## src/rtl/count_display_driver_if.sv

```systemverilog
// Link between the step counter and the display driver: the binary count in,
// and the BCD result with its status flags out.
interface count_display_driver_if;
    logic [7:0]  count;
    logic [11:0] bcd;
    logic        valid;
    logic        busy;

    modport master (output count, input bcd, input valid, input busy);
    modport slave  (input count, output bcd, output valid, output busy);
endinterface

```

## src/rtl/count_display_driver.sv

```systemverilog
// Converts the 8-bit count to BCD with a bit-serial double-dabble engine and
// scans the three digits onto a common-anode 7-segment display with zero blanking.
module count_display_driver #(
    parameter int SCAN_DIV       = 50000,
    parameter bit SEG_ACTIVE_LOW = 1'b1
) (
    input  logic                  clk,
    input  logic                  rst,
    count_display_driver_if.slave bus,
    output logic [2:0]            an,
    output logic [6:0]            seg
);
    localparam int         PW      = (SCAN_DIV > 2) ? $clog2(SCAN_DIV) : 1;
    localparam logic [6:0] SEG_OFF = SEG_ACTIVE_LOW ? 7'h7F : 7'h00;

    typedef enum logic {IDLE, SHIFT} state_t;

    state_t      state, state_next;
    logic [19:0] sr, sr_next, sr_adj, sr_shift;
    logic [2:0]  bit_cnt, bit_cnt_next;
    logic [7:0]  last_val, last_val_next;
    logic        pending, pending_next;
    logic [11:0] bcd_q, bcd_next;
    logic        valid_q, valid_next;
    logic        busy_q, busy_next;

    logic [PW-1:0] prescaler;
    logic [1:0]    idx, idx_next;
    logic          last_tick;
    logic [3:0]    digit;
    logic          blank;
    logic [6:0]    lit;
    logic [6:0]    seg_next;

    // sr holds {hundreds, tens, ones, binary}; nibbles >= 5 are corrected before each shift
    always_comb begin
        sr_adj = sr;
        for (int i = 0; i < 3; i++) begin
            if (sr[8 + 4*i +: 4] >= 4'd5)
                sr_adj[8 + 4*i +: 4] = sr[8 + 4*i +: 4] + 4'd3;
        end
        sr_shift = {sr_adj[18:0], 1'b0};
    end

    always_ff @(posedge clk) begin
        if (rst) begin
            state    <= IDLE;
            sr       <= '0;
            bit_cnt  <= '0;
            last_val <= '0;
            pending  <= 1'b1;
            bcd_q    <= '0;
            valid_q  <= 1'b0;
            busy_q   <= 1'b0;
        end else begin
            state    <= state_next;
            sr       <= sr_next;
            bit_cnt  <= bit_cnt_next;
            last_val <= last_val_next;
            pending  <= pending_next;
            bcd_q    <= bcd_next;
            valid_q  <= valid_next;
            busy_q   <= busy_next;
        end
    end

    always_comb begin
        state_next    = state;
        sr_next       = sr;
        bit_cnt_next  = bit_cnt;
        last_val_next = last_val;
        pending_next  = pending;
        bcd_next      = bcd_q;
        valid_next    = valid_q;
        busy_next     = busy_q;
        case (state)
            IDLE: begin
                if (pending || (bus.count != last_val)) begin
                    sr_next       = {12'd0, bus.count};
                    last_val_next = bus.count;
                    pending_next  = 1'b0;
                    bit_cnt_next  = 3'd0;
                    busy_next     = 1'b1;
                    state_next    = SHIFT;
                end
            end
            SHIFT: begin
                sr_next      = sr_shift;
                bit_cnt_next = bit_cnt + 3'd1;
                if (bit_cnt == 3'd7) begin
                    bcd_next   = sr_shift[19:8];
                    valid_next = 1'b1;
                    busy_next  = 1'b0;
                    state_next = IDLE;
                end
            end
            default: state_next = IDLE;
        endcase
    end

    assign bus.bcd   = bcd_q;
    assign bus.valid = valid_q;
    assign bus.busy  = busy_q;

    assign last_tick = (prescaler == PW'(SCAN_DIV - 1));

    always_comb begin
        idx_next = idx;
        if (last_tick)
            idx_next = (idx == 2'd2) ? 2'd0 : idx + 2'd1;
    end

    // an and seg are both derived from the upcoming digit index so they switch together
    always_comb begin
        case (idx_next)
            2'd1:    digit = bcd_q[7:4];
            2'd2:    digit = bcd_q[11:8];
            default: digit = bcd_q[3:0];
        endcase
        blank = !valid_q
              || ((idx_next == 2'd2) && (bcd_q[11:8] == 4'd0))
              || ((idx_next == 2'd1) && (bcd_q[11:8] == 4'd0) && (bcd_q[7:4] == 4'd0));
        case (digit)
            4'd0:    lit = 7'h3F;
            4'd1:    lit = 7'h06;
            4'd2:    lit = 7'h5B;
            4'd3:    lit = 7'h4F;
            4'd4:    lit = 7'h66;
            4'd5:    lit = 7'h6D;
            4'd6:    lit = 7'h7D;
            4'd7:    lit = 7'h07;
            4'd8:    lit = 7'h7F;
            4'd9:    lit = 7'h6F;
            default: lit = 7'h00;
        endcase
        if (blank)
            seg_next = SEG_OFF;
        else
            seg_next = SEG_ACTIVE_LOW ? ~lit : lit;
    end

    always_ff @(posedge clk) begin
        if (rst) begin
            prescaler <= '0;
            idx       <= 2'd0;
            an        <= 3'b110;
            seg       <= SEG_OFF;
        end else begin
            prescaler <= last_tick ? '0 : prescaler + 1'b1;
            idx       <= idx_next;
            an        <= ~(3'b001 << idx_next);
            seg       <= seg_next;
        end
    end
endmodule

```

## src/flat_wrapper.sv

```systemverilog
// flat-port wrapper written by rule: the top's interface ports become plain ports
module count_display_driver_flat 
#(
    parameter int SCAN_DIV       = 50000,
    parameter bit SEG_ACTIVE_LOW = 1'b1
)
  (clk, rst, an, seg, bus_count, bus_bcd, bus_valid, bus_busy);
  count_display_driver_if bus_i ();
  input  logic clk;
  input  logic rst;
  output logic [2:0] an;
  output logic [6:0] seg;
  input wire logic [$bits(bus_i.count)-1:0] bus_count;
  output wire logic [$bits(bus_i.bcd)-1:0] bus_bcd;
  output wire logic [$bits(bus_i.valid)-1:0] bus_valid;
  output wire logic [$bits(bus_i.busy)-1:0] bus_busy;
  assign bus_i.count = bus_count;
  assign bus_bcd = bus_i.bcd;
  assign bus_valid = bus_i.valid;
  assign bus_busy = bus_i.busy;
  count_display_driver #(.SCAN_DIV(SCAN_DIV), .SEG_ACTIVE_LOW(SEG_ACTIVE_LOW)) u_core (.clk(clk), .rst(rst), .bus(bus_i), .an(an), .seg(seg));
endmodule
```

## config.mk

```make
export PLATFORM = ihp-sg13g2
export DESIGN_NAME = count_display_driver_flat
export DESIGN_NICKNAME = d
export VERILOG_FILES = /design/src/rtl/count_display_driver_if.sv /design/src/rtl/count_display_driver.sv /design/src/flat_wrapper.sv
export SDC_FILE = /design/constraint.sdc
export NUM_CORES = 1
export LEC_CHECK = 0
export ABC_AREA = 1
export BUFFER_PORTS_ARGS = -buffer_cell sg13g2_buf_4
export CAP_MARGIN = 10
export CORE_UTILIZATION = 50
export CTS_CLUSTER_DIAMETER = 200
export DETAILED_ROUTE_END_ITERATION = 10
export PLACE_DENSITY = 0.71
export SYNTH_ARGS = -nofsm -noshare
export SYNTH_HDL_FRONTEND = slang
export SYNTH_SLANG_ARGS = --single-unit
```

## constraint.sdc

```tcl
create_clock -name clk -period 1.6 [get_ports clk]
set_input_delay 0 -clock clk [delete_from_list [all_inputs] [get_ports clk]]
set_output_delay 0 -clock clk [all_outputs]
set_load 0.03 [all_outputs]
```

==> impl_metrics.env, run 1 <==
export IMPL_fin_cells=617
export IMPL_cp_required_ns=1.81
export IMPL_p_leak_nw=328
export IMPL_final_util_pct=65.5
export IMPL_antenna_found_initial=0
export IMPL_skew_ns=0.00429
export IMPL_gr_total_overflow=0
export IMPL_drt_iter0_drc=204
export IMPL_cts_htree_levels=4
export IMPL_cellPowerDensity_nw_per_um2=460
export IMPL_synth_seq_area_share_pct=55.0
export IMPL_port_buffers=33
export IMPL_yosysTopAreaCellShare_pct=55.0
export IMPL_vias_per_cell=5.22
export IMPL_violations="fanout limit, setup timing"
export IMPL_hold_path_class="input port to flip-flop"
export IMPL_finalCritPeriodShare_pct=100
export IMPL_cts_tree="done"
export IMPL_tap_cells=0
export IMPL_ant_nets=0
export IMPL_placed_cell_area_um2=7780
export IMPL_cp_max_fo=4
export IMPL_hpwl_um=8040
export IMPL_wl_um=10800
export IMPL_die_area_um2=22700
export IMPL_critPathKind="flip-flop to flip-flop"
export IMPL_synth_most_common_cell="nand2_1"
export IMPL_drc_errors=0
export IMPL_setup_violations=2
export IMPL_synthTopCellsByArea="dfrbpq_1, nand2_1, nor2_1"
export IMPL_syn_avg_cell_area_um2=14.9
export IMPL_syn_cell_area_um2=6690
export IMPL_placed_cells=566
export IMPL_drt_first_pass_iters=4
export IMPL_rsz0062_at_grt="true"
export IMPL_insertedDiodeCount=0
export IMPL_final_area_um2=8560
export IMPL_yosysWarnings=1
export IMPL_syn_inst=448
export IMPL_drt_wirelength_per_cell_um=17.5
export IMPL_synth_top_area_cell="dfrbpq_1"
export IMPL_grt_pass1_vias=3187
export IMPL_synth_main_ff_cell="dfrbpq_1"
export IMPL_fp_row_count=30
export IMPL_start_util_pct=51.2
export IMPL_root_buffer="buf_4"
export IMPL_synth_cell_types=25
export IMPL_slew_violations=0
export IMPL_max_cap_violations=0
export IMPL_status="finished, violations left"
export IMPL_synthTopCellsByCount="nand2_1, dfrbpq_1, nor2_1, inv_1, a21oi_1"
export IMPL_cts_buffer_depth=2
export IMPL_slew_headroom_pct=90.1
export IMPL_ir_drop_mv=4.24
export IMPL_grt_max_degree=17
export IMPL_ioPinCount=34
export IMPL_drv_fanout=1
export IMPL_cts_made_buffers=17
export IMPL_syn2layout_area_growth_pct=28.0
export IMPL_nFillCells=662
export IMPL_max_slew_worst_pin_slew_ns=0.249
export IMPL_grt_pass1_wl_um=17900
export IMPL_worst_setup_path_end_kind="flip-flop"
export IMPL_grt_usage_pct=6.95
export IMPL_hold_viol=0
export IMPL_die_h_um=151
export IMPL_period_needed_ns=1.60
export IMPL_vias=3220
export IMPL_arrival_ns=1.82
export IMPL_ys_seq_elements=75
export IMPL_timing_hold_ws_ns=0.206
export IMPL_fin_nets=624
export IMPL_cts_sinks=75
export IMPL_cts_clk_slew_worst_paths_ns=0.03
export IMPL_core_area_um2=13100
export IMPL_die_w_um=151
export IMPL_insertion_delay_ns=0.33
export IMPL_drive_above_1_share_pct=14.4
export IMPL_crit_path_start_kind="flip-flop"
export IMPL_timing_fmax_mhz=625
export IMPL_setup_ws_ns=-0.000814
export IMPL_gp_congestion=0.459
[routing by layer]
metal,track usage (%),wire length [um],up-vias
Metal1,-,-,1758
Metal2,18.4,5990,1364
Metal3,10.3,4300,98
Metal4,0,527,0
Metal5,0,0,-
[report_power, final]
part / switching, W / internal, W
Sequential: 0.0000136 / 0.00254
Combinational: 0.0000744 / 0.0000480
Clock: 0.000499 / 0.000762
Total: 0.000587 / 0.00335
[final timing paths]
check	slack [ns]	end	startpoint	cells after the start
max reg2reg	-0.0008	u_core.seg[1]	u_core.prescaler[0]	13
min	0.21	u_core.sr[18]	rst	3
min reg2reg	0.27	u_core.prescaler[0]	u_core.prescaler[0]	1
max	-0.0008	u_core.seg[1]	u_core.prescaler[0]	13
[layout make-up]
| class | count | area [um2] | share of cell area [%] |
|---|---|---|---|
| sequential | 75 | 3680 | 43.0 |
| timing repair buffer | 84 | 942 | 11.0 |
| clock inverter | 5 | 27.2 | 0.318 |
| tie | 75 | 544 | 6.36 |
| multi-input combinational | 300 | 2630 | 30.8 |
| clock buffer | 17 | 392 | 4.58 |
| inverter | 61 | 337 | 3.94 |
[layout by cell type (no fill, tap or decap), drive strengths merged]
cell / n
nor3: 24
nand4: 3
nor4: 1
nor2: 70
tiehi: 75
nand2b: 5
and2: 1
xnor2: 8
o21ai: 25
a221oi: 1
nand3: 18
a22oi: 14
nor2b: 3
a21o: 1
inv: 66
nand3b: 1
buf: 92
nand2: 93
a21oi: 32
dlygate4sd3: 9
dfrbpq: 75
[cell families after synthesis]
group / count (synthesis) / share of synthesized area [%]
flip-flops: 75 / 55.0
XOR/XNOR: 8 / 1.74
AO/OA/AOI/OAI: 73 / 10.4
buffers and inverters: 72 / 6.24
AND/OR/NAND/NOR: 219 / 26.5
other: 1 / 0.109
[state kept, by name, indices dropped and copies added (netlist names)]
name,count
u_core.sr,20
u_core.bit_cnt,3
u_core.bus.busy,1
u_core.last_val,8
u_core.bus.valid,1
u_core.prescaler,16
u_core.an,3
u_core.state,1
u_core.pending,1
u_core.bus.bcd,12
u_core.idx,2
u_core.seg,7
[stage by stage]
stage	total power, W	setup WS [ns]	TNS, ns
CTS	0.00397	0.000444	0
global route	0.00407	-0.144	-0.940
detailed placement	0.00268	0.0163	0
finish	0.00394	-0.000814	-0.000951
global placement	0.00268	0.0917	0
floorplan	0.00265	0.206	0
[critical path, stage by stage (launching register included)]
cell      delay, ns
dfrbpq_2       0.19
nand2_2        0.07
nor3_2         0.12
buf_2          0.11
nand4_1        0.11
buf_2          0.11
buf_1          0.07
nand3_1        0.10
buf_2          0.12
nor2_1         0.05
nor3_2         0.14
buf_2          0.13
nand4_1        0.12
nand2_1        0.06
[what timing repair did]
item                                    CTS  global route
endpoints found under the hold margin    20             0
gates resized for setup                   0            17
hold buffers                              9             0
setup buffers                             0            20
endpoints found under the setup margin    0            10
No activity file was read; power rests on OpenSTA's default activity.
==> run 2, diff against run 1 <==
--- a/config.mk
+++ b/config.mk
@@ -5,13 +5,11 @@
 export SDC_FILE = /design/constraint.sdc
 export NUM_CORES = 1
 export LEC_CHECK = 0
-export ABC_AREA = 1
 export BUFFER_PORTS_ARGS = -buffer_cell sg13g2_buf_4
-export CAP_MARGIN = 10
 export CORE_UTILIZATION = 50
 export CTS_CLUSTER_DIAMETER = 200
 export DETAILED_ROUTE_END_ITERATION = 10
-export PLACE_DENSITY = 0.71
+export PLACE_DENSITY = 0.7
 export SYNTH_ARGS = -nofsm -noshare
 export SYNTH_HDL_FRONTEND = slang
 export SYNTH_SLANG_ARGS = --single-unit
==> run 2 against run 1 <==
The flow finishes with violations (fanout limit). Via count increased by 15%. Flip-flop and latch count stayed put. First-iteration DRC count rose by 52%.
==> impl_metrics.env, run 2 <==
export IMPL_setup_ws_ns=0.0318
export IMPL_antenna_found_initial=0
export IMPL_p_leak_nw=383
export IMPL_grt_pass1_wl_um=21500
export IMPL_crit_path_start_kind="flip-flop"
export IMPL_nFillCells=792
export IMPL_ant_nets=0
export IMPL_grt_pass1_vias=3634
export IMPL_die_area_um2=25100
export IMPL_drt_iter0_drc=310
export IMPL_ioPinCount=34
export IMPL_cp_required_ns=1.81
export IMPL_skew_ns=0.00687
export IMPL_slew_headroom_pct=87.1
export IMPL_setup_violations=0
export IMPL_hold_viol=0
export IMPL_cp_num_buf_inv=3
export IMPL_ir_drop_mv=5.54
export IMPL_drv_fanout=1
export IMPL_ys_seq_elements=75
export IMPL_cts_made_buffers=17
export IMPL_synthTopCellsByCount="dfrbpq_1, nand2_1, nor2_1, a21oi_1, buf_1"
export IMPL_slowest_delay_ns=0.24
export IMPL_die_h_um=159
export IMPL_layout_commonest_cell="tiehi"
export IMPL_worst_setup_path_end_kind="flip-flop"
export IMPL_fin_nets=657
export IMPL_port_buffers=33
export IMPL_slew_violations=0
export IMPL_vias=3689
export IMPL_insertion_delay_ns=0.34
export IMPL_cts_sinks=75
export IMPL_drive_above_1_share_pct=13.4
export IMPL_cp_top_family="buffers and inverters"
export IMPL_period_needed_ns=1.57
export IMPL_timing_hold_ws_ns=0.219
export IMPL_fp_row_count=32
export IMPL_syn_cell_area_um2=7630
export IMPL_fin_cells=650
export IMPL_regMostFlops="u_core.sr"
export IMPL_start_util_pct=51.3
export IMPL_synth_seq_area_share_pct=48.2
export IMPL_max_slew_worst_pin_slew_ns=0.324
export IMPL_crit_top_cell="nand4_1"
export IMPL_synth_main_ff_cell="dfrbpq_1"
export IMPL_grt_usage_pct=7.20
export IMPL_synthTopCellsByArea="dfrbpq_1, nand2_1, a21oi_1"
export IMPL_largest_register_ffs=20
export IMPL_placed_cells=607
export IMPL_finalCritPeriodShare_pct=98.0
export IMPL_synth_most_common_cell="dfrbpq_1"
export IMPL_syn2layout_area_growth_pct=24.6
export IMPL_synth_cell_types=34
export IMPL_wl_metal3_um=5330
export IMPL_tap_cells=0
export IMPL_cp_max_fo=8
export IMPL_gp_congestion=0.477
export IMPL_insertedDiodeCount=0
export IMPL_hpwl_um=9770
export IMPL_yosysWarnings=1
export IMPL_violations="fanout limit"
export IMPL_highest_layer="Metal4"
export IMPL_wl_metal4_um=270
export IMPL_cts_clk_slew_worst_paths_ns=0.04
export IMPL_cts_buffer_depth=2
export IMPL_syn_avg_cell_area_um2=15.7
export IMPL_drc_errors=0
export IMPL_dp_slack_ns=-0.0307
export IMPL_cts_htree_levels=4
export IMPL_arrival_ns=1.78
export IMPL_crit_slowest_cell="a221oi_1"
export IMPL_syn_inst=485
export IMPL_yosysTopAreaCellShare_pct=48.2
export IMPL_critPathKind="flip-flop to flip-flop"
export IMPL_die_w_um=159
export IMPL_wl_metal2_um=7640
export IMPL_core_area_um2=14900
export IMPL_status="finished, violations left"
export IMPL_drt_wirelength_per_cell_um=20.4
export IMPL_final_cell_mix="tiehi, dfrbpq_1, nand2_1"
export IMPL_cts_tree="done"
export IMPL_cp_cell_sequence="nand4_1 > buf_2 > nor3_2 > buf_8 > a21oi_2 > mux2_1 > a221oi_1 > buf_1 > o21ai_1 > nand4_1"
export IMPL_grt_max_degree=17
export IMPL_max_cap_violations=0
export IMPL_rsz0062_at_grt="true"
export IMPL_gr_total_overflow=0
export IMPL_wl_um=13200
export IMPL_root_buffer="buf_4"
export IMPL_vias_per_cell=5.68
export IMPL_synth_top_area_cell="dfrbpq_1"
export IMPL_hold_path_class="input port to flip-flop"
export IMPL_drt_first_pass_iters=4
export IMPL_timing_fmax_mhz=638
export IMPL_cellPowerDensity_nw_per_um2=418
-- run 2: cell count changes after synthesis, moves of 12 or more --
cell	previous run	this run
buf_1	11	35
a21oi_1	32	47
nand2_1	87	61
mux2_1	0	14
nor2b_1	2	14
inv_1	60	10
-- run 2: worst paths after layout --
check,startpoint,endpoint,slack [ns],cells past startpoint
min reg2reg,u_core.sr[1],u_core.sr[2],0.29,2
max reg2reg,u_core.prescaler[1],u_core.seg[5],0.03,10
min,rst,u_core.idx[0],0.22,3
max,u_core.prescaler[1],u_core.seg[5],0.03,10
-- run 2: layout make-up --
| class | instances | area [um2] | area share (%) |
|---|---|---|---|
| inverters | 10 | 54.4 | 0.573 |
| tie cells | 75 | 544 | 5.73 |
| repair buffers | 110 | 1190 | 12.5 |
| flip-flops and latches | 75 | 3690 | 38.8 |
| clock inverters | 5 | 27.2 | 0.287 |
| clock buffers | 17 | 392 | 4.13 |
| multi-input cells | 358 | 3610 | 38.0 |
-- run 2: kinds of logic after synthesis --
logic type	after synthesis	share of synthesized area, %
AOI/OAI and AO/OA	93	12.3
xor gates and xnor gates	26	4.95
buffers and inverters	51	5.02
DFF	75	48.2
muxes	14	3.33
other	1	0.0952
and+or+nand+nor	225	26.1
-- run 2: worst min-delay path, stage by stage --
cell and delay (ns):
dlygate4sd3_1 0.35, buf_4 0.12, nor2_1 0.05
-- run 2: repair_timing --
action	4_1_cts	5_1_grt
resized for setup	2	16
pin swaps	1	14
setup buffers	1	11
gates cloned	0	0
hold buffers	9	0
endpoints found under the setup margin	3	9
endpoints found under the hold margin	31	0
-- run 2: power by group --
part	total [W]	internal [W]	switching, W
clock network	0.00127	0.000762	0.000512
registers	0.00256	0.00254	0.0000159
logic	0.000139	0.0000584	0.0000809
-- run 2: per-layer routing --
metal   GRT usage (%)  up-vias
Metal5              0        -
Metal4              0        0
Metal3           10.7       66
Metal1              -     1970
Metal2           19.1     1653
-- run 2: through the flow --
| stage | TNS, ns | instance area [um2] | total power [W] | util (%) |
|---|---|---|---|---|
| floorplan | 0 | 8160 | 0.00266 | - |
| global route | -0.173 | 9500 | 0.00411 | 63.9 |
| global placement | 0 | 8750 | 0.00270 | 58.9 |
| finish | 0 | 9500 | 0.00397 | 63.9 |
| CTS | 0 | 9340 | 0.00400 | 62.9 |
| detailed placement | -0.0539 | 8750 | 0.00270 | 58.9 |
==> run 3, diff against run 2 <==
--- a/config.mk
+++ b/config.mk
@@ -6,10 +6,10 @@
 export NUM_CORES = 1
 export LEC_CHECK = 0
 export BUFFER_PORTS_ARGS = -buffer_cell sg13g2_buf_4
-export CORE_UTILIZATION = 50
+export CORE_UTILIZATION = 60
 export CTS_CLUSTER_DIAMETER = 200
 export DETAILED_ROUTE_END_ITERATION = 10
-export PLACE_DENSITY = 0.7
+export PLACE_DENSITY = 0.82
 export SYNTH_ARGS = -nofsm -noshare
 export SYNTH_HDL_FRONTEND = slang
 export SYNTH_SLANG_ARGS = --single-unit
==> run 3 against run 2 <==
Critical endpoint is now u_core.seg[3]. Flip-flop and latch count stayed put. Largest power group unchanged. Wire length is 1.0% lower. Cell count is 2.0% lower. Setup slack better by 0.045 ns. Non-clock buffer count is 13 lower. The flow still finishes with violations (fanout limit). Combinational power is 3% higher. Die area is 13% lower. Utilization is 12 points higher. Critical path depth is 1 lower.
==> impl_metrics.env, run 3 (same netlist as run 2, synthesis figures left out) <==
export IMPL_drt_first_pass_iters=4
export IMPL_cts_clk_slew_worst_paths_ns=0.03
export IMPL_layout_commonest_cell="tiehi"
export IMPL_hpwl_um=9820
export IMPL_highest_layer="Metal4"
export IMPL_wl_metal3_um=5120
export IMPL_root_buffer="buf_4"
export IMPL_regMostFlops="u_core.sr"
export IMPL_r2r_end="u_core.seg[3]"
export IMPL_slew_violations=0
export IMPL_timing_hold_ws_ns=0.185
export IMPL_port_buffers=33
export IMPL_min_from="rst"
export IMPL_cellPowerDensity_nw_per_um2=420
export IMPL_cts_htree_levels=4
export IMPL_rrSetupSlack_ns=0.08
export IMPL_core_area_um2=12300
export IMPL_vias=3776
export IMPL_slew_headroom_pct=88.4
export IMPL_die_area_um2=21800
export IMPL_cp_max_fo=8
export IMPL_insertedDiodeCount=0
export IMPL_max_cap_violations=0
export IMPL_worstHoldPathCells=3
export IMPL_period_needed_ns=1.52
export IMPL_final_cell_mix="tiehi, dfrbpq_1, nand2_1"
export IMPL_vias_per_cell=5.93
export IMPL_cp_required_ns=1.79
export IMPL_drt_wirelength_per_cell_um=20.6
export IMPL_finalSetupTns_ns=0
export IMPL_worst_setup_path_end_kind="flip-flop"
export IMPL_grt_pass1_wl_um=21500
export IMPL_antenna_found_initial=0
export IMPL_arrival_ns=1.72
export IMPL_violations="fanout limit"
export IMPL_cts_tree="done"
export IMPL_cts_sinks=75
export IMPL_drive_above_1_share_pct=12.7
export IMPL_gp_congestion=0.469
export IMPL_finalPower_w=0.00395
export IMPL_multi_input_area_um2=3600
export IMPL_grt_usage_pct=8.48
export IMPL_insertion_delay_ns=0.34
export IMPL_nFillCells=537
export IMPL_placed_cell_area_um2=8680
export IMPL_final_area_um2=9390
export IMPL_fin_nets=644
export IMPL_fp_row_count=29
export IMPL_skew_ns=0.00399
export IMPL_grt_max_degree=17
export IMPL_wl_metal4_um=554
export IMPL_die_w_um=148
export IMPL_hold_path_class="input port to flip-flop"
export IMPL_wl_um=13100
export IMPL_drt_iter0_drc=272
export IMPL_max_slew_worst_pin_slew_ns=0.292
export IMPL_die_h_um=148
export IMPL_grt_pass1_vias=3597
export IMPL_p_leak_nw=241
export IMPL_hold_path_end="u_core.bus.valid"
export IMPL_reg2reg_depth=9
export IMPL_ir_drop_mv=8.82
export IMPL_cts_made_buffers=17
export IMPL_tap_cells=0
export IMPL_setup_violations=0
export IMPL_start_util_pct=61.9
export IMPL_finalCritPeriodShare_pct=95.2
export IMPL_drc_errors=0
export IMPL_largest_register_ffs=20
export IMPL_critPathKind="flip-flop to flip-flop"
export IMPL_syn2layout_area_growth_pct=23.2
export IMPL_drv_fanout=1
export IMPL_seq_area_um2=3680
export IMPL_cts_buffer_depth=2
export IMPL_timing_fmax_mhz=656
export IMPL_timing_rr_start="u_core.prescaler[2]"
export IMPL_ioPinCount=34
export IMPL_wl_metal2_um=7430
export IMPL_ant_nets=0
export IMPL_gr_total_overflow=0
export IMPL_status="finished, violations left"
export IMPL_hold_viol=0
export IMPL_crit_path_start_kind="flip-flop"
run 3: changes by cell type in the layout (fill, tap and decap cells not counted):
| cell | previous run | this run |
|---|---|---|
| buf_4 | 34 | 35 |
| dfrbpq_2 | 6 | 4 |
| dfrbpq_1 | 69 | 71 |
| buf_2 | 12 | 7 |
| a21oi_1 | 45 | 46 |
| and2_2 | 2 | 3 |
| buf_1 | 53 | 44 |
| and2_1 | 6 | 5 |
| a21oi_2 | 4 | 3 |
run 3: timing repair:
action,CTS,global route
resized for setup,2,16
hold endpoints to repair,31,0
endpoints found under the setup margin,3,7
pin swaps,1,9
hold buffers,9,0
setup buffers,0,6
run 3: power breakdown:
part	total, W	switching [W]	internal, W
registers	0.00256	0.0000159	0.00254
clock network	0.00125	0.000485	0.000763
logic	0.000143	0.0000838	0.0000587
run 3: final cells by class:
| cell class | instances | area share, % |
|---|---|---|
| sequential | 75 | 39.2 |
| inverter | 10 | 0.579 |
| clock buffer | 17 | 4.17 |
| timing repair buffer | 97 | 11.6 |
| multi-input combinational | 358 | 38.3 |
| clock inverter | 5 | 0.290 |
| tie | 75 | 5.79 |
run 3: layer usage:
layer   track usage (%)  up-vias
Metal5                0        -
Metal4            0.127        0
Metal2             23.4     1699
Metal1                -     1957
Metal3             11.8      120
run 3: worst max path at each step:
stage,depth (start not counted),end,from
floorplan,10,u_core.seg[3],u_core.prescaler[3]
global placement,9,u_core.seg[1],u_core.prescaler[10]
detailed placement,9,u_core.seg[0],u_core.prescaler[10]
CTS,9,u_core.seg[0],u_core.prescaler[10]
global route,9,u_core.seg[3],u_core.prescaler[2]
finish,9,u_core.seg[3],u_core.prescaler[2]
run 3: metrics by stage:
| step | instances | setup WS (ns) | util [%] |
|---|---|---|---|
| 5_1_grt | 637 | -0.0635 | 76.3 |
| 4_1_cts | 631 | 0.00389 | 75.2 |
| 3_5_place_dp | 600 | -0.00670 | 70.5 |
| 6_report | 637 | 0.0766 | 76.3 |
| 2_1_floorplan | 559 | 0.108 | - |
| 3_3_place_gp | 600 | 0.0210 | 70.5 |
run 3: critical path, stage by stage (launching register included):
cell	delay, ns
dfrbpq_1	0.20
nand4_1	0.15
buf_2	0.13
nor3_2	0.11
buf_8	0.11
a21o_2	0.12
a221oi_1	0.10
a221oi_1	0.22
or3_1	0.14
nand4_1	0.10
